--- src/rtl/seq_pkg.sv ---
// Shared state encoding for the serial sequence family (generators and detectors).
package seq_pkg;

  typedef enum logic [1:0] {
    ST_IDLE = 2'b00,
    ST_SEND = 2'b01,
    ST_GAP  = 2'b10,
    ST_DONE = 2'b11
  } seq_state_e;

endpackage

--- src/rtl/seq_pattern_gen.sv ---
// Serial pattern transmitter: shifts a captured pattern out MSB-first for a number
// of repetitions, with FILL bits between repetitions. Outputs decode registered state only.
module seq_pattern_gen
  import seq_pkg::*;
#(
  parameter int   PAT_W = 3,
  parameter int   CNT_W = 8,
  parameter logic FILL  = 1'b0
) (
  input  logic             clk,
  input  logic             rst,
  input  logic             start,
  input  logic [PAT_W-1:0] pattern,
  input  logic [CNT_W-1:0] reps,
  input  logic [CNT_W-1:0] gap,
  output logic             sout,
  output logic             sout_valid,
  output logic             pat_end,
  output logic             busy,
  output logic             done
);

  localparam int               IDX_W   = $clog2(PAT_W);
  localparam logic [IDX_W-1:0] IDX_TOP = IDX_W'(PAT_W - 1);
  localparam logic [IDX_W-1:0] IDX_ONE = IDX_W'(1);
  localparam logic [CNT_W-1:0] CNT_ONE = CNT_W'(1);

  seq_state_e       state_q, state_d;
  logic [PAT_W-1:0] pat_q, pat_d;
  logic [IDX_W-1:0] idx_q, idx_d;
  logic [CNT_W-1:0] rem_q, rem_d;
  logic [CNT_W-1:0] gap_q, gap_d;
  logic [CNT_W-1:0] gcnt_q, gcnt_d;

  always_ff @(posedge clk or posedge rst) begin
    if (rst) begin
      state_q <= ST_IDLE;
      pat_q   <= '0;
      idx_q   <= '0;
      rem_q   <= '0;
      gap_q   <= '0;
      gcnt_q  <= '0;
    end else begin
      state_q <= state_d;
      pat_q   <= pat_d;
      idx_q   <= idx_d;
      rem_q   <= rem_d;
      gap_q   <= gap_d;
      gcnt_q  <= gcnt_d;
    end
  end

  // Counters stop at 1 rather than wrapping, so all-ones reps/gap are safe.
  always_comb begin
    state_d = state_q;
    pat_d   = pat_q;
    idx_d   = idx_q;
    rem_d   = rem_q;
    gap_d   = gap_q;
    gcnt_d  = gcnt_q;
    case (state_q)
      ST_IDLE: begin
        if (start) begin
          if (reps != '0) begin
            pat_d   = pattern;
            rem_d   = reps;
            gap_d   = gap;
            idx_d   = IDX_TOP;
            state_d = ST_SEND;
          end else begin
            state_d = ST_DONE;
          end
        end
      end
      ST_SEND: begin
        if (idx_q != '0) begin
          idx_d = idx_q - IDX_ONE;
        end else if (rem_q == CNT_ONE) begin
          rem_d   = '0;
          state_d = ST_DONE;
        end else begin
          rem_d = rem_q - CNT_ONE;
          if (gap_q == '0) begin
            idx_d = IDX_TOP;
          end else begin
            gcnt_d  = gap_q;
            state_d = ST_GAP;
          end
        end
      end
      ST_GAP: begin
        if (gcnt_q == CNT_ONE) begin
          gcnt_d  = '0;
          idx_d   = IDX_TOP;
          state_d = ST_SEND;
        end else begin
          gcnt_d = gcnt_q - CNT_ONE;
        end
      end
      default: state_d = ST_IDLE;
    endcase
  end

  always_comb begin
    sout       = 1'b0;
    sout_valid = 1'b0;
    pat_end    = 1'b0;
    busy       = 1'b0;
    done       = 1'b0;
    case (state_q)
      ST_SEND: begin
        sout       = pat_q[idx_q];
        sout_valid = 1'b1;
        pat_end    = (idx_q == '0);
        busy       = 1'b1;
      end
      ST_GAP: begin
        sout       = FILL;
        sout_valid = 1'b1;
        busy       = 1'b1;
      end
      ST_DONE: done = 1'b1;
      default: ;
    endcase
  end

endmodule

--- config.mk ---
export PLATFORM = ihp-sg13g2
export DESIGN_NAME = seq_pattern_gen
export DESIGN_NICKNAME = d
export VERILOG_FILES = /design/src/rtl/seq_pkg.sv /design/src/rtl/seq_pattern_gen.sv
export SDC_FILE = /design/constraint.sdc
export NUM_CORES = 1
export LEC_CHECK = 0
export ABC_AREA = 1
export BUFFER_PORTS_ARGS = -buffer_cell sg13g2_buf_1
export CORE_MARGIN = 24
export CORE_UTILIZATION = 48
export CTS_BUF_LIST = sg13g2_buf_4
export DETAILED_ROUTE_END_ITERATION = 10
export GPL_ROUTABILITY_DRIVEN = 0
export HOLD_SLACK_MARGIN = 0.06
export PLACE_DENSITY = 0.69
export SLEW_MARGIN = 20
export SYNTH_ARGS = -nofsm -noshare
export SYNTH_HDL_FRONTEND = slang
export SYNTH_SLANG_ARGS = --single-unit
--- constraint.sdc ---
create_clock -name clk -period 1.2 [get_ports clk]
set_clock_uncertainty 0.05 [all_clocks]
set_input_delay 0.24 -clock clk [delete_from_list [all_inputs] [get_ports clk]]
set_output_delay 0.24 -clock clk [all_outputs]
set_load 0.02 [all_outputs]
==> out/qor.yml, run 1 <==
status: "complete, no violations"
routed_wl_um: 6210
slew_viol_final: 0
antenna_found_initial: 0
drv_fanout: 0
fin_area_um2: 3970
worstPathCellList: "inv_4, nor2_2, buf_1, nand3_1, o21ai_1, buf_2"
p_total_uw: 1870
cp.required_ns: 0.91
critPathSlowestCell: "dfrbpq_2"
p_sw_share_pct: 14.3
synth.area.top_cells: "dfrbpq_1 (44%), nand2_1 (17%), nor2_1 (7.3%)"
synth_top_cell_by_area: "dfrbpq_1"
ys_warn_count: 1
holdPathEnd: "pat_q[2]"
layout_setup_ws_ns: 0.0322
pwr-share-seq_pct: 69.9
grt_start_max_net_pins: 9
powerDensity_nw_per_um2: 471
power.switching_uw: 269
rsz0062_at_grt: "yes"
hold_class: "input port to flip-flop"
numClockSinks: 31
synth_top_cell_area_share_pct: 43.5
start_util_pct: 51.7
layout_common_cells: "nand2_1 (80), buf_1 (41), inv_1 (34), nor2_1 (34), dfrbpq_1 (29)"
cts_root_buf: "buf_4"
cts.clk_slew.worst_paths_ns: 0.04
place_ws_ns: 0.0252
hold_viol: 0
whs_path_depth: 3
cpLargestDelayFamily: "buffers and inverters"
crit_path_max_incr_delay_ns: 0.21
min_period_over_period_pct: 97.3
worst_slew_pin_slew_ns: 0.229
setup_viol: 0
cts_tree: "built"
fp.dieW_um: 133
cts_made_buffers: 9
r2r_cells: 6
clockPowerShare_pct: 27.7
synth_area_um2: 3490
ant_nets: 0
ir_drop_v: 0.00343
ff2ff_setup_slack_ns: 0.09
synthesis.nets: 294
nWellTaps: 0
ys_seq_elements: 31
syn_to_final_growth_pct: 13.9
timing.rr.start: "state_q[0]"
die_h_um: 133
min_from: "pattern[2]"
avgViaCountPerCell: 5.37
yosysUniqueCellTypes: 23
grt_pass1_wl_um: 10000
fmax_ghz: 0.856
leakage_uw: 0.185
pin_count: 27
first_global_vias: 1750
mostFrequentLayoutCell: "nand2_1"
critPathLaunchType: "flip-flop"
fin_cells: 329
dr.pass1.iters: 4
grt_use_total_pct: 5.02
rows: 21
layout-drive-gt1-share_pct: 13.7
num_vias: 1766
critPathCaptureType: "primary output"
synth_area_per_cell_um2: 12.8
portBuffers: 26
hold_ws_ns: 0.128
nets: 352
die-area_um2: 17800
power.internal_uw: 1600
arrival_ns: 0.88
hold_buffers: 0
clockBufferDepth: 2
path_class: "flip-flop to primary output"
syn-instance-count: 272
seq_area_frac_synth_pct: 43.5
cap_violations: 0
dpl.hpwl_um: 4940
dp.cells: 312
drc: 0
cp_num_buf_inv: 3
cts_htree_levels: 3
combPwrFrac_pct: 2.4
relSlewSlack_pct: 90.9
overflow: 0
core_area_um2: 6740
insertion_delay_ns: 0.22
crit_fanout: 3
finalCriticalPeriod_ns: 1.17
reg2reg_to: "gap_q[2]"
antenna_cells: 0
placed_area_um2: 3720
first_iter_violations: 60
wl_per_cell_um: 18.9
==> metrics by stage <==
stage | util, % | setup TNS (ns)
4_1_cts | 57.9 | -0.000904
2_1_floorplan | - | 0
3_3_place_gp | 55.2 | 0
3_5_place_dp | 55.2 | 0
6_report | 58.9 | 0
5_1_grt | 58.9 | -0.0714
==> what timing repair did <==
item,in CTS,in global routing
setup buffers,5,2
setup endpoints to repair,4,17
pin swaps,3,3
resized for setup,5,16
endpoints found under the hold margin,0,0
==> layout make-up <==
cell class | instances | area (um^2)
Clock inverter | 1 | 5.44
Inverter | 37 | 212
Sequential cell | 31 | 1520
Timing Repair Buffer | 54 | 435
Multi-Input combinational cell | 197 | 1670
Clock buffer | 9 | 131
Fill cell | 409 | 2770
==> cell usage after synthesis <==
cell type,n
nand2b_1,4
nor3_2,1
buf_1,2
mux2_1,3
nor2_1,35
inv_1,34
a22oi_1,2
o21ai_1,25
dfrbpq_1,31
buf_4,2
a21oi_1,14
buf_8,3
nor3_1,2
nand2_2,3
inv_4,1
inv_2,2
nand2_1,82
xnor2_1,1
a21oi_2,2
nand3_1,13
nor2b_1,2
and2_1,2
nor2_2,6
==> flip-flops by register name, summed over array words and instances, names as in the netlist <==
name,cells
gap_q,8
gcnt_q,8
state_q,2
rem_q,8
pat_q,3
idx_q,2
==> worst reg2reg max path, stage by stage (launching register included) <==
cell and delay, ns:
dfrbpq_2 0.20, buf_1 0.11, nor2_2 0.10, nand2_1 0.08, nor2_2 0.12, buf_2 0.15
mux2_1 0.17
==> worst max-delay path by stage <==
stage                    start          to  slack [ns]  cells past startpoint
floorplan           state_q[1]  sout_valid        0.09                      5
global placement       reps[0]    gap_q[2]        0.03                      7
detailed placement     reps[0]    rem_q[1]        0.03                      8
CTS                 state_q[0]        sout     -0.0009                      5
global route        state_q[0]        sout       -0.06                      5
finish              state_q[0]        sout        0.03                      6
==> cells by family after synthesis <==
kind of cell    count (synthesis)  synth area share, %
flops                          31                 43.5
mux                             3                 1.56
compound gates                 43                 11.6
buf+inv                        44                 9.31
simple gates                  150                 33.6
xor+xnor                        1                0.416
==> power by group through the flow <==
stage / clock (uW) / sequential, uW / combinational, uW
6_report: 518 / 1310 / 45.7
5_1_grt: 574 / 1310 / 50.9
4_1_cts: 530 / 1310 / 45.6
3_5_place_dp: 0 / 1320 / 45.3
3_3_place_gp: 0 / 1320 / 45.1
2_1_floorplan: 0 / 1320 / 18.3
==> layer usage <==
layer   vias to the layer above  global-route usage (%)  wire [um]
Metal1                      989                       -          -
Metal2                      752                    12.0       3390
Metal3                       25                    8.44       2760
Metal4                        0                       0         71
Metal5                        -                       0          0
No activity file was read; power rests on OpenSTA's default activity.
==> run 2: changes to the inputs <==
Settings changed: RECOVER_POWER from default to 50.
==> out/qor.yml, run 2 (synthesis gave the netlist of run 1 again) <==
status: "complete, no violations"
antenna_found_initial: 0
dr_wl_metal3_um: 2780
arrival_ns: 0.88
setup_tns_ns: 0
cap_violations: 0
fp.dieW_um: 133
leakage_uw: 0.184
drv_fanout: 0
insertion_delay_ns: 0.22
critPathLaunchType: "flip-flop"
first_iter_violations: 59
rsz0062_at_grt: "yes"
num_vias: 1761
powerDensity_nw_per_um2: 471
crit_path_max_incr_delay_ns: 0.21
cts_tree: "built"
rows: 21
hold_class: "input port to flip-flop"
whs_path_depth: 3
mostFrequentLayoutCell: "nand2_1"
worstPathCellList: "inv_4, nor2_2, buf_1, nand3_1, o21ai_1, buf_2"
drc: 0
path_class: "flip-flop to primary output"
portBuffers: 26
crit_fanout: 3
clockBufferDepth: 2
timing.rr.start: "state_q[0]"
dr.pass1.iters: 4
layout_common_cells: "nand2_1 (80), buf_1 (42), inv_1 (34), nor2_1 (34), dfrbpq_1 (29)"
numClockSinks: 31
min_period_over_period_pct: 97.3
critPathCaptureType: "primary output"
cts_htree_levels: 3
finalCriticalPeriod_ns: 1.17
routed_wl_um: 6210
cts_root_buf: "buf_4"
r2r_cells: 6
die-area_um2: 17800
drt-metal2-wl_um: 3320
antenna_cells: 0
min_from: "pattern[2]"
fin_area_um2: 3970
placed_area_um2: 3720
critPathSlowestCell: "dfrbpq_2"
nets: 352
hold_ws_ns: 0.127
cp_num_cells: 6
first_global_vias: 1750
cts_made_buffers: 9
cts.clk_slew.worst_paths_ns: 0.04
relSlewSlack_pct: 90.0
grt_pass1_wl_um: 10000
worst_slew_pin_slew_ns: 0.250
dr_wl_metal4_um: 112
layout_top_registers: "gap_q: 8 flops, gcnt_q: 8 flops, rem_q: 8 flops"
dpl.hpwl_um: 4940
slew_viol_final: 0
cp.required_ns: 0.91
hold_viol: 0
pin_count: 27
overflow: 0
syn_to_final_growth_pct: 13.8
wl_per_cell_um: 18.9
cpLargestDelayFamily: "buffers and inverters"
ant_nets: 0
grt_use_total_pct: 5.02
critPathLaunch: "state_q[0]"
setup_viol: 0
die_h_um: 133
fmax_ghz: 0.857
core_area_um2: 6740
ir_drop_v: 0.00343
avgViaCountPerCell: 5.35
grt_start_max_net_pins: 9
layout-drive-gt1-share_pct: 13.4
nWellTaps: 0
cp_num_buf_inv: 3
start_util_pct: 51.7
## run 2: timing repair
| item | 4_1_cts | 5_1_grt |
|---|---|---|
| gates resized for setup | 5 | 16 |
| pin swaps | 3 | 3 |
| hold buffers | 0 | 0 |
| setup endpoints to repair | 4 | 17 |
| setup buffers | 5 | 2 |
## run 2: layout make-up
cell class / count / area, um^2
flip-flops and latches: 31 / 1520
repair buffers: 54 / 434
clock inverters: 1 / 5.44
inverters: 37 / 212
multi-input cells: 197 / 1670
clock buffers: 9 / 131
fillers: 410 / 2770
## run 2: worst reg2reg max path, stage delays in order, from the launching register on
cell and delay [ns]:
dfrbpq_2 0.20, buf_1 0.11, nor2_2 0.10, nand2_1 0.08, nor2_2 0.12, buf_2 0.15
mux2_1 0.17
## run 2: worst paths after layout
path / slack, ns / to
max in group asynchronous: 0.49 / rem_q[0]
min: 0.13 / pat_q[2]
min reg2reg: 0.25 / rem_q[7]
min in group asynchronous: 0.29 / pat_q[2]
max: 0.03 / sout
max reg2reg: 0.09 / gap_q[2]
## run 2: metal layers
metal	vias to the layer above	GRT usage (%)	share of wire, %
Metal3	21	8.44	45
Metal1	990	-	-
Metal2	750	12.0	53
Metal5	-	0	0
Metal4	0	0	1.8
## run 2: metrics by stage
stage,setup WS [ns],std cells,util (%),power (uW)
after floorplan,0.0856,272,-,1340
after global placement,0.0290,312,55.2,1370
after detailed placement,0.0252,312,55.2,1370
after CTS,-0.000904,327,57.9,1880
after global routing,-0.0570,329,58.9,1930
final,0.0325,329,58.9,1870
## run 2: report_power, final
part	total, uW	internal, uW	switching, uW
clock network	515	276	239
logic	45.2	18.5	26.7
registers	1310	1310	0
